--- config.mk ---
export PLATFORM = ihp-sg13g2
export DESIGN_NAME = reg_cmd_master
export DESIGN_NICKNAME = d
export VERILOG_FILES = /design/src/rtl/reg_cmd_master.sv
export SDC_FILE = /design/constraint.sdc
export NUM_CORES = 1
export LEC_CHECK = 0
export ABC_AREA = 1
export ABC_CLOCK_PERIOD_IN_PS = 1400
export BUFFER_PORTS_ARGS = -buffer_cell sg13g2_buf_2
export CORE_ASPECT_RATIO = 0.8
export CORE_MARGIN = 24
export CORE_UTILIZATION = 50
export CTS_CLUSTER_SIZE = 7
export DETAILED_ROUTE_END_ITERATION = 10
export PLACE_DENSITY = 0.73
export SLEW_MARGIN = 20
export SYNTH_ARGS = -nofsm -noshare
export SYNTH_HDL_FRONTEND = slang
export SYNTH_SLANG_ARGS = --single-unit
--- constraint.sdc ---
create_clock -name clk_i -period 1.4 [get_ports clk_i]
set_clock_uncertainty 0.2 [all_clocks]
set_input_delay 0.21 -clock clk_i [delete_from_list [all_inputs] [get_ports clk_i]]
set_output_delay 0.21 -clock clk_i [all_outputs]
set_load 0.01 [all_outputs]
--- src/rtl/reg_cmd_master.sv ---
// Register command initiator: queues read/write requests in an in-order FIFO,
// drives one command per cycle on the register bus, and returns read data on a response channel.
module reg_cmd_master #(
  parameter int ADDR_W     = 8,
  parameter int DATA_W     = 32,
  parameter int FIFO_DEPTH = 4
) (
  input  logic                               clk_i,
  input  logic                               rstn_i,
  input  logic                               req_valid_i,
  output logic                               req_ready_o,
  input  logic                               req_write_i,
  input  logic [ADDR_W-1:0]                  req_addr_i,
  input  logic [DATA_W-1:0]                  req_data_i,
  output logic                               rsp_valid_o,
  input  logic                               rsp_ready_i,
  output logic [DATA_W-1:0]                  rsp_data_o,
  output logic [1:0]                         cmd_o,
  output logic [ADDR_W-1:0]                  cmd_addr_o,
  output logic [DATA_W-1:0]                  cmd_data_o,
  input  logic [DATA_W-1:0]                  cmd_data_i,
  output logic                               busy_o,
  output logic [$clog2(FIFO_DEPTH+1)-1:0]    fifo_cnt_o
);

  localparam int PTR_W = $clog2(FIFO_DEPTH);
  localparam int CNT_W = $clog2(FIFO_DEPTH + 1);
  localparam logic [CNT_W-1:0] FULL_CNT = CNT_W'(FIFO_DEPTH);

  localparam logic [1:0] CMD_IDLE  = 2'b00;
  localparam logic [1:0] CMD_READ  = 2'b01;
  localparam logic [1:0] CMD_WRITE = 2'b10;

  typedef enum logic [2:0] {
    S_IDLE,
    S_WR,
    S_RD,
    S_CAP,
    S_RSP
  } state_t;

  state_t state, state_nxt;

  logic [FIFO_DEPTH-1:0] fifo_write_q;
  logic [ADDR_W-1:0]     fifo_addr_q [FIFO_DEPTH];
  logic [DATA_W-1:0]     fifo_data_q [FIFO_DEPTH];
  logic [PTR_W-1:0]      wr_ptr;
  logic [PTR_W-1:0]      rd_ptr;
  logic [CNT_W-1:0]      count;

  logic              push;
  logic              pop;
  logic              fifo_empty;
  logic              capture;
  logic [1:0]        cmd_nxt;
  logic [ADDR_W-1:0] addr_nxt;
  logic [DATA_W-1:0] data_nxt;

  assign req_ready_o = (count != FULL_CNT);
  assign fifo_empty  = (count == '0);
  assign push        = req_valid_i && req_ready_o;
  assign fifo_cnt_o  = count;
  assign busy_o      = !fifo_empty || (state != S_IDLE);
  assign rsp_valid_o = (state == S_RSP);

  // Storage needs no reset: occupancy is tracked by the pointers and count.
  always_ff @(posedge clk_i) begin
    if (push) begin
      fifo_write_q[wr_ptr] <= req_write_i;
      fifo_addr_q[wr_ptr]  <= req_addr_i;
      fifo_data_q[wr_ptr]  <= req_data_i;
    end
  end

  always_ff @(posedge clk_i) begin
    if (!rstn_i) begin
      wr_ptr <= '0;
      rd_ptr <= '0;
      count  <= '0;
    end else begin
      if (push) wr_ptr <= wr_ptr + PTR_W'(1);
      if (pop)  rd_ptr <= rd_ptr + PTR_W'(1);
      case ({push, pop})
        2'b10:   count <= count + CNT_W'(1);
        2'b01:   count <= count - CNT_W'(1);
        default: count <= count;
      endcase
    end
  end

  // A WRITE may chain straight into the next pop; a READ blocks until its response is taken.
  always_comb begin
    state_nxt = state;
    pop       = 1'b0;
    capture   = 1'b0;
    cmd_nxt   = CMD_IDLE;
    addr_nxt  = '0;
    data_nxt  = '0;
    case (state)
      S_IDLE, S_WR: begin
        if (!fifo_empty) begin
          pop       = 1'b1;
          state_nxt = fifo_write_q[rd_ptr] ? S_WR : S_RD;
          cmd_nxt   = fifo_write_q[rd_ptr] ? CMD_WRITE : CMD_READ;
          addr_nxt  = fifo_addr_q[rd_ptr];
          data_nxt  = fifo_write_q[rd_ptr] ? fifo_data_q[rd_ptr] : '0;
        end else begin
          state_nxt = S_IDLE;
        end
      end
      S_RD:  state_nxt = S_CAP;
      S_CAP: begin
        capture   = 1'b1;
        state_nxt = S_RSP;
      end
      S_RSP: begin
        if (rsp_ready_i) state_nxt = S_IDLE;
      end
      default: state_nxt = S_IDLE;
    endcase
  end

  always_ff @(posedge clk_i) begin
    if (!rstn_i) begin
      state      <= S_IDLE;
      cmd_o      <= CMD_IDLE;
      cmd_addr_o <= '0;
      cmd_data_o <= '0;
      rsp_data_o <= '0;
    end else begin
      state      <= state_nxt;
      cmd_o      <= cmd_nxt;
      cmd_addr_o <= addr_nxt;
      cmd_data_o <= data_nxt;
      if (capture) rsp_data_o <= cmd_data_i;
    end
  end

endmodule

==> results of run 1 <==
## per-layer routing
metal	up-vias	part of all wire (%)	global-route usage [%]
Metal1	4896	-	-
Metal2	3938	57	20.9
Metal3	137	41	12.9
Metal4	0	2.2	0.153
Metal5	-	0	0
## sequential cells by signal (all words and copies together), names as in the netlist
register      count
wr_ptr            2
rd_ptr            2
cmd_o             2
fifo_addr_q      32
fifo_write_q      4
cmd_data_o       32
cmd_addr_o        8
state             3
rsp_data_o       32
fifo_data_q     128
fifo_cnt_o        3
## logic make-up after synthesis
logic type | after synthesis
AO/OA/AOI/OAI | 361
buffers and inverters | 205
flip-flops | 248
other | 1
AND/OR/NAND/NOR | 334
## timing repair
action                                 in CTS  in global routing
hold buffers                               76                  0
setup buffers                               2                  5
resized for setup                           2                 13
endpoints found under the hold margin     198                  0
pin swaps                                   1                  1
setup endpoints to repair                   1                105
## power by group through the flow
| stage | Clock (mW) | Sequential, mW | Combinational (mW) |
|---|---|---|---|
| 3_5_place_dp | 0 | 12.7 | 3.68 |
| 3_3_place_gp | 0 | 12.7 | 3.57 |
| 4_1_cts | 6.87 | 12.6 | 3.87 |
| 5_1_grt | 7.11 | 12.8 | 4.41 |
| 6_report | 6.78 | 12.6 | 3.92 |
| 2_1_floorplan | 0 | 12.6 | 2.50 |
## worst max-delay path by stage
| stage | end | slack, ps | depth (start not counted) |
|---|---|---|---|
| 2_1_floorplan | fifo_addr_q[3][0] | 220 | 8 |
| 3_3_place_gp | cmd_data_o[20] | 50 | 6 |
| 3_5_place_dp | fifo_data_q[1][0] | 30 | 9 |
| 4_1_cts | fifo_data_q[0][21] | 7 | 7 |
| 5_1_grt | busy_o | -20 | 4 |
| 6_report | fifo_data_q[2][3] | 20 | 9 |
## cell type report
type	count	share of cell area, %
timing repair buffer	378	14.8
multi-input combinational	695	23.0
clock buffer	49	7.56
tie	248	6.71
inverter	129	2.63
sequential	248	45.3
clock inverter	1	0.0406
## worst reg2reg max path, stage delays in order, from the launching register on
cell	delay [ps]
sg13g2_dfrbpq_2	200
sg13g2_nor2_2	110
sg13g2_buf_2	120
sg13g2_a21oi_2	70
sg13g2_nand3_1	70
sg13g2_buf_8	100
sg13g2_buf_4	120
sg13g2_buf_4	120
sg13g2_nand2_1	50
sg13g2_o21ai_1	60
## metrics by stage
step	power, mW	hold slack, ps
final	23.3	82.8
after global routing	24.3	92.7
after CTS	23.4	85.7
after detailed placement	16.4	78.3
after global placement	16.2	74.6
after floorplan	15.1	64.6
## layout by cell type (no fill, tap or decap)
master	instances
sg13g2_a21oi_1	92
sg13g2_a21oi_2	30
sg13g2_and3_1	1
sg13g2_buf_1	105
sg13g2_buf_16	40
sg13g2_buf_2	177
sg13g2_buf_4	13
sg13g2_buf_8	16
sg13g2_dfrbpq_1	245
sg13g2_dfrbpq_2	3
sg13g2_dlygate4sd3_1	76
sg13g2_inv_1	127
sg13g2_inv_2	2
sg13g2_inv_4	1
sg13g2_nand2_1	178
sg13g2_nand2_2	7
sg13g2_nand2b_1	83
sg13g2_nand2b_2	1
sg13g2_nand3_1	46
sg13g2_nor2_1	9
sg13g2_nor2_2	3
sg13g2_nor2b_2	1
sg13g2_nor3_1	5
sg13g2_o21ai_1	239
sg13g2_tiehi	248
==> results.tsv, run 1 <==
stage	metric	value	unit
run_status	result_of_the_run	finished clean	
worst_setup_path	timing.critical_path.fanout_max	8	
worst_setup_path	path_common_cell	sg13g2_buf_4	
synthesis	most_frequently_used_cell_type_in_the_post_synthesis_netlist	sg13g2_dfrbpq_1	
floorplan	pin_count	157	
worst_setup_path	crit_path_end_kind	register	
pwr	peakVddDrop	54400	uV
floorplan	well_tap_count	0	
layout	multiInputGateArea	0.00616	mm^2
timing	timing_hold_violations_final	0	
timing	drv_fanout	0	
synthesis	syn_inst	1149	
pwr	pwr-share-clk	29.0	%
synthesis	largest_family_of_logic_cells_by_synthesized_area	compound AO/OA/AOI/OAI gates	
route	wire_length_on_metal4	856	um
worst_setup_path	timing_worst_setup_path_type	in2reg	
floorplan	floorplan.initialDensity	51.6	%
route	routed-wl-metal3	16.0	mm
layout	final_core_utilization	69.0	%
worst_setup_path	critPathLaunch	req_valid_i	
route	post_drt_wl_per_cell	22.3	um
pwr	share_comb_of_total_power	16.8	%
timing	finalCriticalPeriod	1380	ps
pwr	sequential_power_share	54.2	%
timing	grt_setup_unrepaired	true	
synthesis	flops_latches_synth	248	
worst_setup_path	critPathArrivalTime	1330	ps
layout	drive_above_1_share	16.8	%
synthesis	synth_top_flop_cell	sg13g2_dfrbpq_1	
synthesis	post-synth-top-area-cell	sg13g2_dfrbpq_1	
clock_tree	htree_levels	3	
placed_design	placed_cell_area	0.0234	mm^2
clock_tree	cts_tree	done	
job	max-cap-violations	0	
pwr	power_per_cell_area	870	mW/mm^2
synthesis	synth_simple_gate_area_share	13.5	%
layout	layoutNonFillerInstCount	1748	
timing	finalCritPeriodShare	98.3	%
route	drtAntennaViolNets	0	
layout	nets	1822	
worst_hold_path	worst_hold_path.num_cells	2	
clock_tree	cts_inserted_buffers	45	
route	dr_vias	8971	
worst_setup_path	crit_path_top_delay_cell	sg13g2_dlygate4sd3_1	
timing	setup_tns	0	ps
timing	clock.fmax	727	MHz
global_routing	grt_util_all_layers	8.29	%
floorplan	std_cell_rows	46	
global_routing	wire_length_of_the_first_global_routing_pass	60.8	mm
global_routing	first_global_vias	9317	
global_routing	antenna_found_initial	0	
synthesis	synth_compound_gate_area_share	17.1	%
synthesis	synth_mux_area_share	0	%
worst_hold_path	hold_class	reg2reg	
pwr	intPower	18.3	mW
worst_setup_path	critical_path.top_delay_family	buffers and inverters	
worst_setup_path	required	1360	ps
floorplan	fp.dieW	272	um
synthesis	xor_xnor_portion_of_the_synthesized_cell_area	0	%
route	drt_first_iter_violations	408	
worst_hold_path	timing.hold.worst.start	rsp_data_o[6]	
pwr	switching_share	21.5	%
route	post_detailed_routing_wire_length	39.0	mm
synthesis	ys_seq_area_share	60.6	%
synthesis	synthesis.yosys.warnings	1	
synthesis	yosysTopAreaCellShare	60.6	%
worst_setup_path	cell_depth_of_the_worst_flop_to_flop_path	9	
clock_tree	worst_skew_pair.late_latency	310	ps
worst_setup_path	end_of_the_worst_register_to_register_path	fifo_data_q[2][3]	
clock_tree	clock_tree.buffer_depth	3	
synthesis	yosys-top-cells-count	sg13g2_dfrbpq_1 (248), sg13g2_o21ai_1 (239), sg13g2_nand2_1 (178)	
layout	filler_cell_count	1836	
route	detail_route.first_pass.iterations	4	
floorplan	chipHeight	227	um
timing	worst_slew_margin_rel	92.3	%
synthesis	post_synth_main_area_contributors	sg13g2_dfrbpq_1 (61%), sg13g2_o21ai_1 (11%), sg13g2_nand2_1 (6.4%)	
layout	regArea	0.0122	mm^2
placed_design	routabilityCongestion	0.479	
synthesis	syn_area	0.0201	mm^2
clock_tree	clockRootBuffer	sg13g2_buf_8	
floorplan	fp.dieArea	0.0618	mm^2
layout	diodes	0	
global_routing	gr-total-overflow	0	
worst_setup_path	buffers_and_inverters_on_the_worst_path	6	
placed_design	buffers_on_ports	156	
synthesis	syn_area_per_cell	17.5	um^2
placed_design	place.detailed.hpwl	29.0	mm
synthesis	netlist-cell-type-count	21	
route	drcViolationCount	0	
global_routing	grt_start_max_net_pins	9	
timing	tightest_pin_transition	192	ps
timing	post-route-worst-setup-slack	24.2	ps
layout	flow.area_growth_from_synthesis	33.7	%
worst_setup_path	slack_of_the_worst_reg_to_reg_path	50	ps
floorplan	core-area	0.0389	mm^2
placed_design	post-place-ws	25.7	ps
placed_design	dp.cells	1615	
layout	final_design_area_no_fill	0.0268	mm^2
timing	final_max_tran_viols	0	
clock_tree	clk_transition_reported_paths	20	ps
pwr	leakage	949	nW
route	routed_via_density	5.13	
clock_tree	cts_sinks	248	
worst_setup_path	crit_path_cell_trace	dlygate4sd3_1 -> buf_2 -> inv_1 -> a21oi_2 -> nand3_1 -> buf_8 -> buf_4 -> buf_4 -> o21ai_1	
worst_setup_path	cpPeakStageDelay	360	ps
worst_hold_path	hold_path_end	rsp_data_o[6]	
worst_setup_path	cp-start-kind	input port	
timing	finalSetupViolations	0	
pwr	power.switching	5.03	mW
route	detail_route.wirelength.metal2	22.1	mm
worst_setup_path	worst_r2r_startpoint	fifo_cnt_o[0]	
No activity file was read; power rests on OpenSTA's default activity.
==> run 2: changes to the inputs <==
--- a/config.mk
+++ b/config.mk
@@ -6,7 +6,7 @@
 export NUM_CORES = 1
 export LEC_CHECK = 0
 export ABC_AREA = 1
-export ABC_CLOCK_PERIOD_IN_PS = 1400
+export ABC_CLOCK_PERIOD_IN_PS = 1300
 export BUFFER_PORTS_ARGS = -buffer_cell sg13g2_buf_2
 export CORE_ASPECT_RATIO = 0.8
 export CORE_MARGIN = 24
==> constraint.sdc (replaced) <==
create_clock -name clk_i -period 1.3 [get_ports clk_i]
set_clock_uncertainty 0.2 [all_clocks]
set_input_delay 0.195 -clock clk_i [delete_from_list [all_inputs] [get_ports clk_i]]
set_output_delay 0.195 -clock clk_i [all_outputs]
set_load 0.01 [all_outputs]
==> run 2 against run 1 <==
Compared with the run above:
- the flow now finishes with violations (negative setup slack)
- largest power group unchanged
- highest routed layer unchanged
- non-clock buffer count is 18 higher
- clock power grew 7.5%
- final cell count rose by 1.0%
- hold slack improved by 0.53 ps
- sequential share of layout area is 1.2 points lower
==> results.tsv, run 2 (synthesis results as in run 1) <==
stage	metric	value	unit	change
layout	drive_above_1_share	20.2	%	was 16.8%
clock_tree	clockRootBuffer	sg13g2_buf_8		unchanged
timing	worst_slew_margin_rel	92.3	%	about the same
worst_setup_path	critPathArrivalTime	1300	ps	was 1330 ps
pwr	leakage	927	nW	was 949 nW
global_routing	grt_util_all_layers	8.09	%	was 8.29%
clock_tree	worst_skew_pair.late_latency	300	ps	was 310 ps
floorplan	core-area	0.0389	mm^2	unchanged
run_status	failed_checks	negative setup slack		
job	max-cap-violations	0		unchanged
worst_setup_path	required	1250	ps	was 1360 ps
worst_setup_path	timing_worst_setup_path_type	reg2reg		was in2reg
placed_design	routabilityCongestion	0.475		was 0.479
worst_setup_path	timing.critical_path.fanout_max	7		was 8
worst_setup_path	cp-start-kind	register		was input port
layout	layoutNonFillerInstCount	1766		was 1,748
worst_setup_path	crit_path_end_kind	register		unchanged
floorplan	pin_count	157		unchanged
route	post_detailed_routing_wire_length	38.8	mm	was 39.0 mm
timing	finalCriticalPeriod	1340	ps	
layout	multiInputGateArea	0.00618	mm^2	was 0.00616 mm^2
floorplan	fp.dieW	272	um	unchanged
layout	top_register	fifo_data_q		unchanged
route	dr_vias	8971		unchanged
layout	layout_common_cells	sg13g2_tiehi (248), sg13g2_dfrbpq_1 (246), sg13g2_o21ai_1 (239)		was sg13g2_tiehi (248), sg13g2_dfrbpq_1 (245), sg13g2_o21ai_1 (239)
route	dr.max_layer_used	Metal4		unchanged
pwr	power_per_cell_area	926	mW/mm^2	was 870 mW/mm^2
layout	final_core_utilization	70.8	%	was 69.0%
layout	filler_cell_count	1761		was 1,836
placed_design	post-place-ws	-14.2	ps	was 25.7 ps
layout	nets	1840		was 1,822
placed_design	dp.cells	1622		was 1,615
floorplan	well_tap_count	0		unchanged
route	wire_length_on_metal4	793	um	was 856 um
timing	tightest_pin_transition	194	ps	was 192 ps
worst_hold_path	hold_class	reg2reg		unchanged
placed_design	place.detailed.hpwl	28.6	mm	was 29.0 mm
timing	timing_hold_violations_final	0		unchanged
global_routing	antenna_found_initial	0		unchanged
global_routing	wire_length_of_the_first_global_routing_pass	60.3	mm	was 60.8 mm
route	drt_first_iter_violations	398		was 408
timing	finalSetupViolations	20		was 0
layout	flow.area_growth_from_synthesis	37.2	%	was 33.7%
floorplan	floorplan.initialDensity	51.6	%	unchanged
clock_tree	cts_tree	done		unchanged
timing	setup_tns	-197	ps	was 0 ps
clock_tree	clock_tree.buffer_depth	3		unchanged
clock_tree	cts_inserted_buffers	45		unchanged
global_routing	first_global_vias	9280		was 9,317
timing	drv_fanout	0		unchanged
route	drtAntennaViolNets	0		unchanged
route	detail_route.first_pass.iterations	7		was 4
route	routed_via_density	5.08		was 5.13
timing	post-route-worst-setup-slack	-43.2	ps	was 24.2 ps
floorplan	chipHeight	227	um	unchanged
layout	diodes	0		unchanged
timing	finalCritPeriodShare	103	%	
floorplan	fp.dieArea	0.0618	mm^2	unchanged
pwr	peakVddDrop	21000	uV	was 54,400 uV
placed_design	buffers_on_ports	156		unchanged
timing	final_max_tran_viols	0		unchanged
timing	grt_setup_unrepaired	true		unchanged
route	drcViolationCount	0		unchanged
run_status	result_of_the_run	finished with violations		was finished clean
layout	largest_register_ff_count	128		unchanged
route	detail_route.wirelength.metal2	22.4	mm	was 22.1 mm
global_routing	gr-total-overflow	0		unchanged
global_routing	grt_start_max_net_pins	9		unchanged
clock_tree	cts_sinks	248		unchanged
layout	regArea	0.0122	mm^2	about the same
clock_tree	clk_transition_reported_paths	20	ps	about the same
route	post_drt_wl_per_cell	22.0	um	was 22.3 um
timing	clock.fmax	744	MHz	
clock_tree	htree_levels	3		unchanged
floorplan	std_cell_rows	46		unchanged
route	routed-wl-metal3	15.6	mm	was 16.0 mm
layout	most_common_cell_after_layout_fill_and_taps_aside	sg13g2_tiehi		unchanged
run 2: cell types whose count changed in the layout (fill, tap and decap cells not counted), moves of 3 or more:
| cell | change |
|---|---|
| sg13g2_buf_2 | +15 |
| sg13g2_buf_1 | -39 |
| sg13g2_a21oi_2 | +3 |
| sg13g2_buf_4 | +23 |
| sg13g2_a21oi_1 | -3 |
| sg13g2_buf_8 | +18 |
run 2: path summary, 6_finish.rpt:
kind / from / end / slack (ps) / cells after the start
setup / recovery: fifo_cnt_o[1] / fifo_data_q[1][15] / -40 / 10
hold / removal: fifo_data_q[0][27] / fifo_data_q[0][27] / 80 / 2
hold reg to reg: fifo_data_q[0][27] / fifo_data_q[0][27] / 80 / 2
setup reg to reg: fifo_cnt_o[1] / fifo_data_q[1][15] / -40 / 10
run 2: worst max-delay path, cell delays in order (launching register included):
cell	delay (ps)
sg13g2_dfrbpq_1	190
sg13g2_nor2_2	50
sg13g2_buf_2	100
sg13g2_nand2_2	50
sg13g2_nand2_2	60
sg13g2_nor2_2	90
sg13g2_nand2_2	110
sg13g2_buf_8	110
sg13g2_buf_16	80
sg13g2_buf_16	70
sg13g2_o21ai_1	100
run 2: metal layers:
layer,GRT usage (%),vias to the layer above
Metal4,0.0419,0
Metal2,20.8,3930
Metal3,12.4,115
Metal1,-,4926
Metal5,0,-
run 2: stage by stage:
stage | total power [mW] | hold slack, ps | area (um^2)
after floorplan | 16.2 | 64.6 | 21900
after global placement | 17.7 | 73.1 | 23700
after detailed placement | 17.8 | 78.1 | 23700
after CTS | 25.4 | 59.5 | 27100
after global routing | 26.5 | 73.0 | 27500
final | 25.5 | 83.3 | 27500
run 2: final cells by class:
cell class	count	area share, %
Timing Repair Buffer	396	16.9
Clock buffer	49	7.36
Multi-Input combinational cell	695	22.5
Tie cell	248	6.54
Sequential cell	248	44.1
Clock inverter	1	0.0395
Inverter	129	2.56
run 2: what timing repair did:
| action | CTS | global route |
|---|---|---|
| setup buffers | 7 | 13 |
| pin swaps | 3 | 13 |
| hold buffers | 75 | 0 |
| endpoints found under the setup margin | 32 | 175 |
| endpoints found under the hold margin | 197 | 0 |
| resized for setup | 26 | 60 |
run 2: report_power, final:
group / total, mW / switching (mW) / internal [mW]
logic: 4.61 / 2.52 / 2.09
registers: 13.6 / 0.613 / 13.0
clock network: 7.29 / 2.32 / 4.96
total: 25.5 / 5.45 / 20.0
==> run 3: changes to the inputs <==
--- a/config.mk
+++ b/config.mk
@@ -8,7 +8,7 @@
 export ABC_AREA = 1
 export ABC_CLOCK_PERIOD_IN_PS = 1300
 export BUFFER_PORTS_ARGS = -buffer_cell sg13g2_buf_2
-export CORE_ASPECT_RATIO = 0.8
+export CORE_ASPECT_RATIO = 1.25
 export CORE_MARGIN = 24
 export CORE_UTILIZATION = 50
 export CTS_CLUSTER_SIZE = 7
==> run 3 against run 2 <==
Compared with the run above:
- the flow still finishes with violations (negative setup slack)
- die area is the same
- core utilization grew 3.7 points
- hold slack got worse by 28 ps
- critical path type unchanged
==> results.tsv, run 3 (synthesis results as in run 1) <==
stage	metric	value	unit	change
run_status	result_of_the_run	finished with violations		unchanged
run_status	failed_checks	negative setup slack		unchanged
worst_setup_path	required	1260	ps	was 1250 ps
clock_tree	worst_skew_pair.late_latency	300	ps	about the same
floorplan	floorplan.initialDensity	51.1	%	was 51.6%
pwr	pwr-share-clk	28.1	%	was 28.6%
worst_setup_path	crit_path_end_kind	register		unchanged
placed_design	placed_cell_area	0.0238	mm^2	was 0.0237 mm^2
timing	final_max_tran_viols	0		unchanged
worst_setup_path	cp-start-kind	register		unchanged
placed_design	routabilityCongestion	0.554		was 0.475
pwr	intPower	20.3	mW	was 20.0 mW
route	drcViolationCount	0		unchanged
pwr	leakage	910	nW	was 927 nW
route	dr_vias	9445		was 8,971
route	drt_first_iter_violations	525		was 398
pwr	share_comb_of_total_power	19.5	%	was 18.1%
timing	drv_fanout	0		unchanged
route	post_drt_wl_per_cell	24.1	um	was 22.0 um
global_routing	gr-total-overflow	0		unchanged
timing	finalCritPeriodShare	109	%	was 103%
route	drtAntennaViolNets	0		unchanged
pwr	switching_share	21.8	%	was 21.4%
worst_setup_path	cpPeakStageDelay	190	ps	about the same
timing	post-route-worst-setup-slack	-121	ps	was -43.2 ps
clock_tree	htree_levels	3		unchanged
floorplan	std_cell_rows	58		was 46
floorplan	core-area	0.0393	mm^2	was 0.0389 mm^2
timing	finalCriticalPeriod	1420	ps	was 1340 ps
global_routing	grt_start_max_net_pins	9		unchanged
layout	largest_register_ff_count	128		unchanged
worst_setup_path	critPathArrivalTime	1380	ps	was 1300 ps
clock_tree	cts_inserted_buffers	45		unchanged
global_routing	antenna_found_initial	0		unchanged
pwr	power_per_cell_area	890	mW/mm^2	was 926 mW/mm^2
timing	worst_slew_margin_rel	91.0	%	was 92.3%
route	routed_via_density	5.32		was 5.08
layout	diodes	0		unchanged
layout	final_design_area_no_fill	0.0292	mm^2	was 0.0275 mm^2
floorplan	fp.dieArea	0.0618	mm^2	unchanged
route	detail_route.first_pass.iterations	4		was 7
layout	nets	1851		was 1,840
floorplan	fp.dieW	227	um	was 272 um
pwr	sequential_power_share	52.4	%	was 53.3%
clock_tree	cts_sinks	248		unchanged
layout	top_register	fifo_data_q		unchanged
worst_setup_path	crit_path_cell_trace	nor2_2 -> buf_2 -> nand2_2 -> nand2_2 -> nor2_2 -> nand2_2 -> buf_8 -> buf_8 -> buf_8 -> o21ai_1		was nor2_2 -> buf_2 -> nand2_2 -> nand2_2 -> nor2_2 -> nand2_2 -> buf_8 -> buf_16 -> buf_16 -> o21ai_1
pwr	peakVddDrop	16200	uV	was 21,000 uV
placed_design	post-place-ws	17.6	ps	was -14.2 ps
placed_design	place.detailed.hpwl	28.7	mm	was 28.6 mm
timing	tightest_pin_transition	226	ps	was 194 ps
layout	layout_common_cells	sg13g2_tiehi (248), sg13g2_dfrbpq_1 (247), sg13g2_o21ai_1 (239)		was sg13g2_tiehi (248), sg13g2_dfrbpq_1 (246), sg13g2_o21ai_1 (239)
floorplan	well_tap_count	0		unchanged
worst_setup_path	critical_path.top_delay_family	simple AND/OR/NAND/NOR gates		was buffers and inverters
global_routing	grt_util_all_layers	8.56	%	was 8.09%
layout	most_common_cell_after_layout_fill_and_taps_aside	sg13g2_tiehi		unchanged
timing	grt_setup_unrepaired	true		unchanged
placed_design	buffers_on_ports	156		unchanged
layout	drive_above_1_share	21.6	%	was 20.2%
clock_tree	cts_tree	done		unchanged
global_routing	first_global_vias	9434		was 9,280
clock_tree	clockRootBuffer	sg13g2_buf_8		unchanged
floorplan	pin_count	157		unchanged
worst_setup_path	crit_path_top_delay_cell	sg13g2_dfrbpq_1		unchanged
worst_setup_path	buffers_and_inverters_on_the_worst_path	4		unchanged
layout	flow.area_growth_from_synthesis	45.7	%	was 37.2%
route	post_detailed_routing_wire_length	42.8	mm	was 38.8 mm
timing	clock.fmax	704	MHz	was 744 MHz
job	max-cap-violations	0		unchanged
worst_setup_path	timing.critical_path.fanout_max	6		was 7
clock_tree	clock_tree.buffer_depth	3		unchanged
floorplan	chipHeight	272	um	was 227 um
timing	finalSetupViolations	84		was 20
pwr	power.switching	5.67	mW	was 5.45 mW
clock_tree	clk_transition_reported_paths	20	ps	about the same
worst_setup_path	timing_worst_setup_path_type	reg2reg		unchanged
worst_hold_path	hold_class	in2reg		was reg2reg
layout	final_core_utilization	74.5	%	was 70.8%
global_routing	wire_length_of_the_first_global_routing_pass	62.4	mm	was 60.3 mm
timing	timing_hold_violations_final	0		unchanged
## run 3: changes by cell type in the layout (fill, tap and decap cells not counted), moves of 3 or more
cell	before	now
sg13g2_buf_4	36	9
sg13g2_buf_2	192	178
sg13g2_buf_16	42	87
sg13g2_buf_8	34	37
sg13g2_nand2_2	9	29
sg13g2_nand2_1	176	156
sg13g2_buf_1	66	70
## run 3: final cells by class
class / instances / area (um^2)
flip-flops and latches: 248 / 12200
clock inverters: 1 / 10.9
inverters: 129 / 708
clock buffers: 49 / 2030
repair buffers: 407 / 6270
tie cells: 248 / 1800
multi-input cells: 695 / 6260
fillers: 1571 / 10000
## run 3: through the flow
step	power [mW]	hold slack [ps]	std cells	setup TNS (ps)
global placement	17.6	73.9	1622	0
finish	26.0	55.6	1777	-3430
global route	27.0	46.9	1777	-12630
floorplan	16.2	64.6	1396	0
CTS	25.3	-2.46	1752	-149
detailed placement	17.8	78.5	1622	0
## run 3: metal layers
| metal | vias up | GRT usage [%] | wire length [um] |
|---|---|---|---|
| Metal1 | 4971 | - | - |
| Metal2 | 4271 | 22.3 | 24200 |
| Metal3 | 203 | 12.9 | 17400 |
| Metal4 | 0 | 0.0997 | 1110 |
| Metal5 | - | 0 | 0 |
## run 3: worst min-delay path: stages
cell and delay (ps):
sg13g2_buf_2 110, sg13g2_buf_1 130, sg13g2_o21ai_1 50, sg13g2_a21oi_1 40
## run 3: timing repair
action / in CTS / in global routing
cloned: 0 / 0
endpoints found under the setup margin: 1 / 187
pin swaps: 4 / 34
hold buffers: 75 / 0
hold endpoints to repair: 197 / 0
setup buffers: 6 / 26
resized for setup: 12 / 179
## run 3: path summary, 6_finish.rpt
| path | start | to | slack, ps | depth (start not counted) |
|---|---|---|---|---|
| setup / recovery | fifo_cnt_o[1] | fifo_data_q[1][3] | -120 | 10 |
| hold / removal | rstn_i | rsp_data_o[19] | 60 | 4 |
| setup reg to reg | fifo_cnt_o[1] | fifo_data_q[1][3] | -120 | 10 |
| hold reg to reg | rsp_data_o[17] | rsp_data_o[17] | 80 | 2 |
## run 3: power by group through the flow
| stage | logic [mW] | registers (mW) | clock network, mW |
|---|---|---|---|
| after floorplan | 2.69 | 13.5 | 0 |
| after global placement | 4.04 | 13.6 | 0 |
| after detailed placement | 4.16 | 13.7 | 0 |
| after CTS | 4.40 | 13.6 | 7.35 |
| after global routing | 5.60 | 13.8 | 7.62 |
| final | 5.07 | 13.6 | 7.31 |
